File: src/rtl/cr_sensor_conditioner.sv
// Side-road vehicle detector conditioner: synchroniser, symmetric debounce and request latch.
// Optional arrival statistics counter enabled by defining CR_SENSOR_STATS_EN.
module cr_sensor_conditioner #(
    parameter int unsigned SYNC_STAGES = 2,
    parameter int unsigned DB_CYCLES   = 8,
    parameter int unsigned CNT_W       = 8
) (
    input  logic             clk,
    input  logic             rst,
    input  logic             sensor_raw,
    input  logic             cr_served,
    output logic             sensor,
    output logic             db_level,
    output logic             car_arrive,
    output logic [CNT_W-1:0] car_count
);

    localparam int unsigned DBC_W = $clog2(DB_CYCLES + 1);
    localparam logic [DBC_W-1:0] DBC_LAST = DBC_W'(DB_CYCLES - 1);

    logic [SYNC_STAGES-1:0] sync_q, sync_d;
    logic [DBC_W-1:0]       dbc_q, dbc_d;
    logic                   db_level_q, db_level_d;
    logic                   req_q, req_d;
    logic                   car_arrive_q, car_arrive_d;
    logic                   sync_bit;

    assign sync_bit = sync_q[SYNC_STAGES-1];

    always_comb begin
        sync_d = {sync_q[SYNC_STAGES-2:0], sensor_raw};
    end

    // Debounce: a new level must be seen DB_CYCLES consecutive cycles; any return restarts.
    always_comb begin
        dbc_d      = dbc_q;
        db_level_d = db_level_q;
        if (sync_bit == db_level_q) begin
            dbc_d = '0;
        end else if (dbc_q == DBC_LAST) begin
            db_level_d = sync_bit;
            dbc_d      = '0;
        end else begin
            dbc_d = dbc_q + DBC_W'(1);
        end
        // Set wins over clear so a fresh arrival is never lost while being served.
        req_d        = db_level_d | (req_q & ~cr_served);
        car_arrive_d = db_level_d & ~db_level_q;
    end

    always_ff @(posedge clk) begin
        if (rst) begin
            sync_q       <= '0;
            dbc_q        <= '0;
            db_level_q   <= 1'b0;
            req_q        <= 1'b0;
            car_arrive_q <= 1'b0;
        end else begin
            sync_q       <= sync_d;
            dbc_q        <= dbc_d;
            db_level_q   <= db_level_d;
            req_q        <= req_d;
            car_arrive_q <= car_arrive_d;
        end
    end

    assign sensor     = req_q;
    assign db_level   = db_level_q;
    assign car_arrive = car_arrive_q;

`ifdef CR_SENSOR_STATS_EN
    logic [CNT_W-1:0] car_count_q, car_count_d;

    // Saturating arrival counter, cleared only by reset.
    always_comb begin
        car_count_d = car_count_q;
        if (car_arrive_q && (car_count_q != {CNT_W{1'b1}})) begin
            car_count_d = car_count_q + CNT_W'(1);
        end
    end

    always_ff @(posedge clk) begin
        if (rst) begin
            car_count_q <= '0;
        end else begin
            car_count_q <= car_count_d;
        end
    end

    assign car_count = car_count_q;
`else
    assign car_count = '0;
`endif

endmodule

File: config.mk
export PLATFORM = ihp-sg13g2
export DESIGN_NAME = cr_sensor_conditioner
export DESIGN_NICKNAME = d
export VERILOG_FILES = /design/src/rtl/cr_sensor_conditioner.sv
export SDC_FILE = /design/constraint.sdc
export NUM_CORES = 1
export LEC_CHECK = 0
export BUFFER_PORTS_ARGS = -buffer_cell sg13g2_buf_2
export CORE_AREA = 22 22 85 88
export DETAILED_ROUTE_END_ITERATION = 10
export DIE_AREA = 0 0 107 110
export SLEW_MARGIN = 10
export SYNTH_ARGS = -nofsm -noshare
export SYNTH_HDL_FRONTEND = slang
export SYNTH_SLANG_ARGS = --single-unit
File: constraint.sdc
create_clock -name clk -period 0.8 [get_ports clk]
set_input_delay 0.04 -clock clk [delete_from_list [all_inputs] [get_ports clk]]
set_output_delay 0.04 -clock clk [all_outputs]
set_load 0.005 [all_outputs]
==> metrics.txt, run 1 <==
power share of the clock group=0.217; leading post-synthesis cells by cell area=dfrbpq_1 (57%), buf_1 (7.5%), nor3_2 (4.2%); DRC viols=0; reg2reg end=sensor; initial DRC count=10; f_max=about 1400 MHz; CP max FO=4; final-report setup violation count=0; hold depth=2; setup total negative slack=0 ns; initial core utilization=0.190; final wirelength=roughly 1200 um; io pins=15; n_diodes=0; FF+latch count, synth=9; arrival time at the worst endpoint=roughly 0.77 ns; FP Rows=17; logic gate share of total power=0.030; n_taps=0; final net count=65; Post-synth top flop=dfrbpq_1; worst slew pin tran=0.151 ns; Worst slew margin=0.940; root buffer cell=buf_2; Synth cell types=20; Layout Skew=about 0.00057 ns; GRT Residual Overflow=0; count leader, synth=dfrbpq_1; part of the power in registers=0.754; setup ws final=approximately 0.079 ns; Placer Congestion=0.504; post-synthesis sequential area ratio=0.573; Worst R2R Setup Slack=roughly 0.079 ns; RSZ-0062 raised after global routing=false; total chip power=a little over 800 uW; cell leakage power=around 0.2 uW; DRT Pass-1 Iters=2; vias in the first global route=313; dpl ws=roughly 0.085 ns; worst vdd ir=roughly 3200 uV; CTS Hold Bufs=0; ANT nets after route=0; area grow syn2layout=18.2%; largest net degree at the start of global routing=7; # port buffers=6; Crit. End Element=flop; status=completed; final worst-path cycle share=0.902; # Max-Cap Violations=0; Yosys top cell by area=dfrbpq_1; Skew-Pair Late Insertion Delay=between 0.15 and 0.2 ns; initial antenna violation count=0; P_int=between 600 and 700 uW; Die Area=11800 sq um; first-pass GRT wire length=about 1700 um; core area=4040 sq um; Net Sw Power=about 120 uW; Die H=about 110 um; Reg-to-Reg Start=dbc_q[1]; TritonCTS clock tree=built; gr usage total=0.0150; Post-synth top cells=dfrbpq_1 (9), buf_1 (8), nor2_1 (3), nor2b_1 (3); post-DP HPWL=around 970 um; Num CTS Buffers=3; R2R cell count=3; Final Hold Viols=0; Num Clock Sinks=9; wire length per cell=19.3 um; Syn. warnings=1; Power Density=between 800 and 900 nW/um^2; buffer levels on the longest clock path=2; Hold Crit Class=input port to flop; WS Path Type=flop to flop; H-tree levels=1; Critical Path Start=dbc_q[1]; Die Width=107 um; CP Launch Type=flop; max-fanout violation count=0; Max Slew Vio Count=0; Worst-path clk slew=roughly 0.060 ns; worst endpoint required time=approximately 0.84 ns; Switching Fraction=0.144; minimum clock period=approximately 0.72 ns; fraction of layout cells with a size suffix above 1=0.233; Critical Path Sink=sensor; synthesized instance count=43; synthesized area=between 700 and 800 sq um; Vias=279; Yosys top cell area share=0.573; via-per-instance ratio=4.65; Avg Synthesized Cell Area=between 15 and 20 sq um
-- logic make-up (layout without fill, tap and decap cells) --
logic type	after synthesis	after routing	share of synthesized area
compound gates	4	4	0.0590
xor+xnor	2	2	0.0377
buf+inv	10	12	0.0896
flops	9	9	0.573
other cells	2	17	0.0189
simple gates	16	16	0.222
-- state kept, by name, summed over array words and instances (netlist names) --
signal      count
sync_q          2
sensor          1
db_level        1
dbc_q           4
car_arrive      1
-- worst max-delay path, cell delays in order, from the launching register on --
cell and delay [ns]:
dfrbpq_1 0.22, nand3_1 0.17, nor4_2 0.17, nor3_2 0.05
-- power groups by stage --
stage	Combinational [uW]	Clock (uW)	Sequential, uW
after CTS	21.9	186	613
after detailed placement	21.8	0	624
after global placement	21.5	0	623
final	24.0	177	614
after floorplan	21.2	0	623
after global routing	28.7	200	613
-- area by class of cell --
type	count	area [sq um]
timing repair buffer	6	54.4
sequential	9	443
clock buffer	3	27.2
inverter	2	10.9
fill	298	3130
multi-input combinational	22	245
clock inverter	1	5.44
tie	17	123
-- routing by layer --
layer	wire, um	global-route usage	vias up
Metal5	0	0	-
Metal4	2	0	0
Metal3	669	0.0338	2
Metal2	484	0.0249	120
Metal1	-	-	157
-- placed cells by master, fill, tap and decap left out --
master / synthesis / layout
nor4_2: 1 / 1
nand2b_1: 2 / 2
inv_1: 2 / 3
nor3_2: 2 / 2
buf_2: 0 / 9
a221oi_1: 1 / 1
nor2b_1: 3 / 3
a21o_1: 1 / 1
dfrbpq_2: 0 / 1
a21oi_1: 1 / 1
xnor2_1: 1 / 1
o21ai_1: 1 / 1
tielo: 1 / 8
nor2_1: 3 / 3
tiehi: 1 / 9
and3_2: 1 / 1
nand3_1: 2 / 2
nand2_1: 1 / 1
xor2_1: 1 / 1
dfrbpq_1: 9 / 8
nor4_1: 1 / 1
-- stage by stage --
stage	instance area [sq um]	util	cells	hold slack (ns)
2_1_floorplan	878	-	58	0.0927
3_3_place_gp	875	0.216	56	0.194
3_5_place_dp	875	0.216	56	0.200
4_1_cts	907	0.225	60	0.0240
5_1_grt	909	0.225	60	0.0153
6_report	909	0.225	60	0.0284
-- what timing repair did --
item	in CTS	in global routing
resized for setup	0	1
setup buffers	0	0
setup endpoints to repair	0	2
-- worst min path at each step --
stage	end	startpoint	slack [ns]
final	sync_q[0]	sensor_raw	0.03
after global routing	sync_q[0]	sensor_raw	0.02
after CTS	sync_q[0]	sensor_raw	0.02
after detailed placement	sync_q[0]	sensor_raw	0.20
after global placement	sync_q[0]	sensor_raw	0.19
after floorplan	db_level	rst	0.09
Note: power is estimated with default switching activity, not from simulation.
==> run 2, diff against run 1 <==
Settings changed: MAX_ROUTING_LAYER set to Metal4, REMOVE_ABC_BUFFERS set to 1.
==> run 2 against run 1 <==
Net effect:
- global-route usage up 0.69 points
- hold slack worse by 0.0036 ns
- sequential share of layout area decreased by 0.28 points
- clock skew up 0.0022 ns
- combinational power rose by 2%
- critical endpoint is now dbc_q[3]
- critical path type unchanged
- setup slack better by 0.0019 ns
- non-clock buffer count is 1 higher
- register-to-register slack is essentially flat
==> metrics.txt, run 2 (synthesis results as in run 1) <==
status=completed (unchanged); initial DRC count=26 (was 10); initial core utilization=0.190 (unchanged); Hold Crit Class=input port to flop (unchanged); Skew-Pair Late Insertion Delay=0.16 ns (about the same); CP max FO=5 (was 4); final wirelength=1190 um (was 1160 um); final net count=66 (was 65); ANT nets after route=0 (unchanged); final core area utilization=0.227 (was 0.225); Num Clock Sinks=9 (unchanged); worst endpoint required time=0.83 ns (was 0.84 ns); Placer Congestion=0.603 (was 0.504); slowest CP cell=dfrbpq_1 (unchanged); n_taps=0 (unchanged); cell leakage power=0.193 uW (was 0.194 uW); max reg flops=4 (unchanged); Placement Cell Area=875 sq um (unchanged); DRT Pass-1 Iters=2 (unchanged); DRC viols=0 (unchanged); initial antenna violation count=0 (unchanged); Crit. End Element=flop (unchanged); worst slew pin tran=0.149 ns (was 0.151 ns); Metal2 wire length=644 um (was 484 um); Top Registers=dbc_q x4, sync_q x2 (unchanged); minimum clock period=0.719 ns (was 0.721 ns); worst hold start=sensor_raw (unchanged); Most flops, register=dbc_q (unchanged); most frequent cells in the layout=tiehi (9), buf_2 (9), tielo (8), dfrbpq_1 (7) (was tiehi (9), buf_2 (9), tielo (8), dfrbpq_1 (8)); Max Slew Vio Count=0 (unchanged); wire length per cell=19.6 um (was 19.3 um); power share of the clock group=0.218 (was 0.217); setup total negative slack=0 ns (unchanged); Design Area, Final=918 sq um (was 909 sq um); Finished Layout Cells=61 (was 60); RSZ-0062 raised after global routing=false (unchanged); Die H=110 um (unchanged); n_diodes=0 (unchanged); first-pass GRT wire length=1890 um (was 1740 um); Reg-to-Reg Start=db_level (was dbc_q[1]); max-fanout violation count=0 (unchanged); # port buffers=6 (unchanged); logic gate share of total power=0.030 (about the same); TritonCTS clock tree=built (unchanged); P_int=698 uW (about the same); Net Sw Power=119 uW (was 117 uW); part of the power in registers=0.752 (was 0.754); CTS Hold Bufs=0 (unchanged); vias in the first global route=291 (was 313); final-report setup violation count=0 (unchanged); fillcell total=299 (was 298); gr usage total=0.0219 (was 0.0150); Num CTS Buffers=3 (unchanged); multi-input logic area=245 sq um (unchanged); routed wl Metal4=0 um (was 2 um); dpl ws=0.0928 ns (was 0.0845 ns); post-DP HPWL=956 um (was 968 um); largest net degree at the start of global routing=7 (unchanged); FP Rows=17 (unchanged); # Max-Cap Violations=0 (unchanged); setup ws final=0.0806 ns (was 0.0787 ns); Power Density=890 nW/um^2 (was 896 nW/um^2); f_max=1390 MHz (about the same); Critical Path Start=db_level (was dbc_q[1]); Layout Skew=0.00272 ns (was 0.000570 ns); Placed Instances=56 (unchanged); Metal3 WL post-DR=549 um (was 669 um); fraction of layout cells with a size suffix above 1=0.246 (was 0.233); WS Path Type=flop to flop (unchanged); reg2reg end=dbc_q[3] (was sensor); io pins=15 (unchanged); area grow syn2layout=19.3% (was 18.2%); Vias=275 (was 279); Worst slew margin=0.941 (was 0.940); slowest stage delay, CP=0.22 ns (about the same); via-per-instance ratio=4.51 (was 4.65); final worst-path cycle share=0.899 (was 0.902); hold depth=2 (unchanged); Worst R2R Setup Slack=0.08 ns (about the same); root buffer cell=buf_2 (unchanged); Switching Fraction=0.145 (was 0.144); critical-path cell list=nand2b_1, a21o_1, nor3_2 (was nand3_1, nor4_2, nor3_2); arrival time at the worst endpoint=0.75 ns (was 0.77 ns); FF/Latch Area=445 sq um (was 443 sq um); R2R cell count=3 (unchanged); buffer levels on the longest clock path=2 (unchanged); Final Hold Viols=0 (unchanged); worst vdd ir=2560 uV (was 3180 uV); Die Area=11800 sq um (unchanged); H-tree levels=1 (unchanged); GRT Residual Overflow=0 (unchanged); Worst Hold End=sync_q[0] (unchanged); Worst-path clk slew=0.06 ns (about the same); CP Launch Type=flop (unchanged); core area=4040 sq um (unchanged); Die Width=107 um (unchanged)
## run 2: cell types whose count changed in the layout (fill, tap and decap cells not counted)
cell	delta
dfrbpq_1	-1
buf_1	+1
dfrbpq_2	+1
## run 2: what timing repair did
item                       4_1_cts  5_1_grt
gates resized for setup          0        2
setup buffers                    0        1
setup endpoints to repair        0        2
## run 2: critical path, delay by kind of cell, from the launching register on
family | cells | cell delay [ns]
DFF | 1 | 0.22
AOI/OAI and AO/OA | 1 | 0.17
and+or+nand+nor | 2 | 0.21
## run 2: final cells by class
cell class / count / share of cell area
Inverter: 2 / 0.0119
Timing Repair Buffer: 7 / 0.0672
Clock inverter: 1 / 0.00593
Clock buffer: 3 / 0.0296
Sequential cell: 9 / 0.484
Tie cell: 17 / 0.134
Multi-Input combinational cell: 22 / 0.267
## run 2: per-layer routing
layer   GRT usage  vias to the layer above  share of wire
Metal5          -                        -              0
Metal2     0.0355                      116           0.54
Metal1          -                      159              -
Metal3     0.0283                        0           0.46
Metal4          0                        0              0
## run 2: power by group through the flow
stage          logic (uW)  registers (uW)  clock network (uW)
2_1_floorplan        13.8             623                   0
3_5_place_dp         22.1             624                   0
6_report             24.5             614                 178
4_1_cts              22.1             613                 185
5_1_grt              29.7             613                 207
3_3_place_gp         21.7             623                   0
## run 2: worst max-delay path by stage
stage | endpoint | cells after the start | slack [ns]
floorplan | sensor | 3 | 0.15
global placement | sensor | 3 | 0.11
detailed placement | dbc_q[3] | 3 | 0.09
CTS | sensor | 3 | 0.05
global route | car_arrive | 3 | 0.02
finish | dbc_q[3] | 3 | 0.08
## run 2: through the flow
step,hold WS (ns),power [uW]
6_report,0.0248,817
5_1_grt,0.00958,849
4_1_cts,0.0193,820
3_5_place_dp,0.195,646
3_3_place_gp,0.195,645
2_1_floorplan,0.0927,637
==> run 3, diff against run 2 <==
Settings changed: CTS_BUF_LIST set to sg13g2_buf_8, MAX_ROUTING_LAYER Metal4 to unset.
==> run 3 against run 2 <==
Net effect:
- die area did not move
- global-route usage fell by 0.54 points
- count of clock-buffer cells in the layout did not move
- non-clock buffer count fell by 1
- sequential share of layout area fell by 2.0 points
- critical path depth did not move
- via count rose by 0.36%
- routed wire length fell by 1.4%
- core utilization rose by 0.81 points
- flip-flop and latch count did not move
- combinational power barely moved
==> metrics.txt, run 3 (synthesis results as in run 1) <==
# Max-Cap Violations=0 (unchanged); max-fanout violation count=0 (unchanged); core area=4040 sq um (unchanged); critical-path cell list=nand3_1, o21ai_1, a21oi_1 (was nand2b_1, a21o_1, nor3_2); Vias=276 (was 275); GRT busiest layer=Metal2 (unchanged); Max Slew Vio Count=0 (unchanged); Die Width=107 um (unchanged); worst endpoint required time=0.80 ns (was 0.83 ns); fraction of layout cells with a size suffix above 1=0.217 (was 0.246); Net Sw Power=139 uW (was 119 uW); status=completed (unchanged); power share of the clock group=0.383 (was 0.218); Critical Path Start=dbc_q[0] (was db_level); reg2reg end=db_level (was dbc_q[3]); root buffer cell=buf_8 (was buf_2); Worst slew margin=0.941 (about the same); FF/Latch Area=441 sq um (was 445 sq um); routing usage on Metal4=0 (unchanged); Num CTS Buffers=3 (unchanged); Critical Path Sink=db_level (was dbc_q[3]); R2R cell count=3 (unchanged); Metal2 Use GR=0.0380 (was 0.0355); CTS resizes=0 (unchanged); final worst-path cycle share=0.891 (was 0.899); GRT Residual Overflow=0 (unchanged); slowest stage delay, CP=0.22 ns (about the same); n_diodes=0 (unchanged); final net count=65 (was 66); Hold Crit Class=input port to flop (unchanged); part of the power in registers=0.593 (was 0.752); post-DP HPWL=956 um (unchanged); final-report setup violation count=0 (unchanged); CP Launch Type=flop (unchanged); Final Hold Viols=0 (unchanged); fillcell total=294 (was 299); Worst R2R Setup Slack=0.09 ns (was 0.08 ns); f_max=1400 MHz (was 1390 MHz); DRT Pass-1 Iters=2 (unchanged); wire length per cell=19.6 um (about the same); logic gate share of total power=0.023 (was 0.030); vias in the first global route=281 (was 291); area grow syn2layout=23.6% (was 19.3%); minimum clock period=0.712 ns (was 0.719 ns); cell leakage power=0.193 uW (about the same); multi-input logic area=245 sq um (unchanged); n_taps=0 (unchanged); worst slew pin tran=0.148 ns (was 0.149 ns); H-tree levels=1 (unchanged); Placement Cell Area=875 sq um (unchanged); Die H=110 um (unchanged); RSZ-0062 raised after global routing=false (unchanged); Top Registers=dbc_q x4, sync_q x2 (unchanged); ANT nets after route=0 (unchanged); Num Clock Sinks=9 (unchanged); initial core utilization=0.190 (unchanged); hold depth=2 (unchanged); P_int=903 uW (was 698 uW); worst vdd ir=6770 uV (was 2560 uV); Switching Fraction=0.133 (was 0.145); max reg flops=4 (unchanged); CP max FO=5 (unchanged); WS Path Type=flop to flop (unchanged); final wirelength=1180 um (was 1190 um); Post-CTS Setup Inserts=0 (unchanged); Metal2 wire length=610 um (was 644 um); Skew-Pair Late Insertion Delay=0.12 ns (was 0.16 ns); first-pass GRT wire length=1860 um (was 1890 um); initial DRC count=36 (was 26); Crit. End Element=flop (unchanged); buffer levels on the longest clock path=2 (unchanged); Worst-path clk slew=0.02 ns (was 0.06 ns); Design Area, Final=951 sq um (was 918 sq um); gr usage total=0.0165 (was 0.0219); initial antenna violation count=0 (unchanged); DRC viols=0 (unchanged); routed wl Metal4=12 um (was 0 um); TritonCTS clock tree=built (unchanged); Die Area=11800 sq um (unchanged); Power Density=1100 nW/um^2 (was 890 nW/um^2); CTS Hold Bufs=0 (unchanged); Metal3 GRT Util=0.0290 (was 0.0283); setup total negative slack=0 ns (unchanged); most frequent cells in the layout=dfrbpq_1 (9), tiehi (9), tielo (8), buf_2 (6) (was tiehi (9), buf_2 (9), tielo (8), dfrbpq_1 (7)); slowest CP cell=dfrbpq_1 (unchanged); arrival time at the worst endpoint=0.71 ns (was 0.75 ns); Layout Skew=0.000406 ns (was 0.00272 ns); FP Rows=17 (unchanged); Metal3 WL post-DR=553 um (was 549 um); Most flops, register=dbc_q (unchanged); io pins=15 (unchanged); largest net degree at the start of global routing=7 (unchanged); Reg-to-Reg Start=dbc_q[0] (was db_level); via-per-instance ratio=4.60 (was 4.51); # port buffers=6 (unchanged); Placer Congestion=0.490 (was 0.603)
run 3: cell count changes in the layout (fill, tap and decap cells not counted):
cell,previous run,this run
buf_8,0,3
dfrbpq_2,2,0
dfrbpq_1,7,9
buf_2,9,6
buf_1,1,0
run 3: final cells by class:
| type | instances | area share |
|---|---|---|
| multi-input cells | 22 | 0.258 |
| clock inverters | 1 | 0.00573 |
| inverters | 2 | 0.0115 |
| flip-flops and latches | 9 | 0.464 |
| tie cells | 17 | 0.130 |
| clock buffers | 3 | 0.0744 |
| repair buffers | 6 | 0.0573 |
run 3: power groups by stage:
| stage | Sequential [uW] | Clock, uW | Combinational (uW) |
|---|---|---|---|
| final | 619 | 399 | 24.4 |
| after global routing | 619 | 435 | 29.7 |
| after CTS | 619 | 412 | 22.1 |
| after detailed placement | 624 | 0 | 22.1 |
| after global placement | 623 | 0 | 21.7 |
| after floorplan | 623 | 0 | 13.8 |
run 3: worst min path at each step:
stage | to | slack (ns) | startpoint
2_1_floorplan | db_level | 0.09 | rst
3_3_place_gp | sync_q[0] | 0.20 | sensor_raw
3_5_place_dp | sync_q[0] | 0.20 | sensor_raw
4_1_cts | sync_q[0] | 0.06 | sensor_raw
5_1_grt | sync_q[0] | 0.06 | sensor_raw
6_report | sync_q[0] | 0.07 | sensor_raw
run 3: layer usage:
layer   vias to the layer above  share of wire
Metal1                      157              -
Metal2                      117           0.52
Metal3                        2           0.47
Metal4                        0          0.010
Metal5                        -              0
run 3: metrics by stage:
| step | total power, uW | worst slack, ns | cells | utilization | hold WS (ns) |
|---|---|---|---|---|---|
| final | 1040 | 0.0876 | 60 | 0.235 | 0.0660 |
| after global routing | 1080 | 0.00524 | 60 | 0.235 | 0.0637 |
| after CTS | 1050 | 0.0841 | 60 | 0.235 | 0.0612 |
| after detailed placement | 646 | 0.0928 | 56 | 0.216 | 0.195 |
| after global placement | 645 | 0.114 | 56 | 0.216 | 0.195 |
| after floorplan | 637 | 0.153 | 50 | - | 0.0927 |
run 3: critical path: cells and delay by family, from the launching register on:
family / cells / cell delay (ns)
AND/OR/NAND/NOR: 1 / 0.15
AO/OA/AOI/OAI: 2 / 0.22
flip-flops: 1 / 0.22
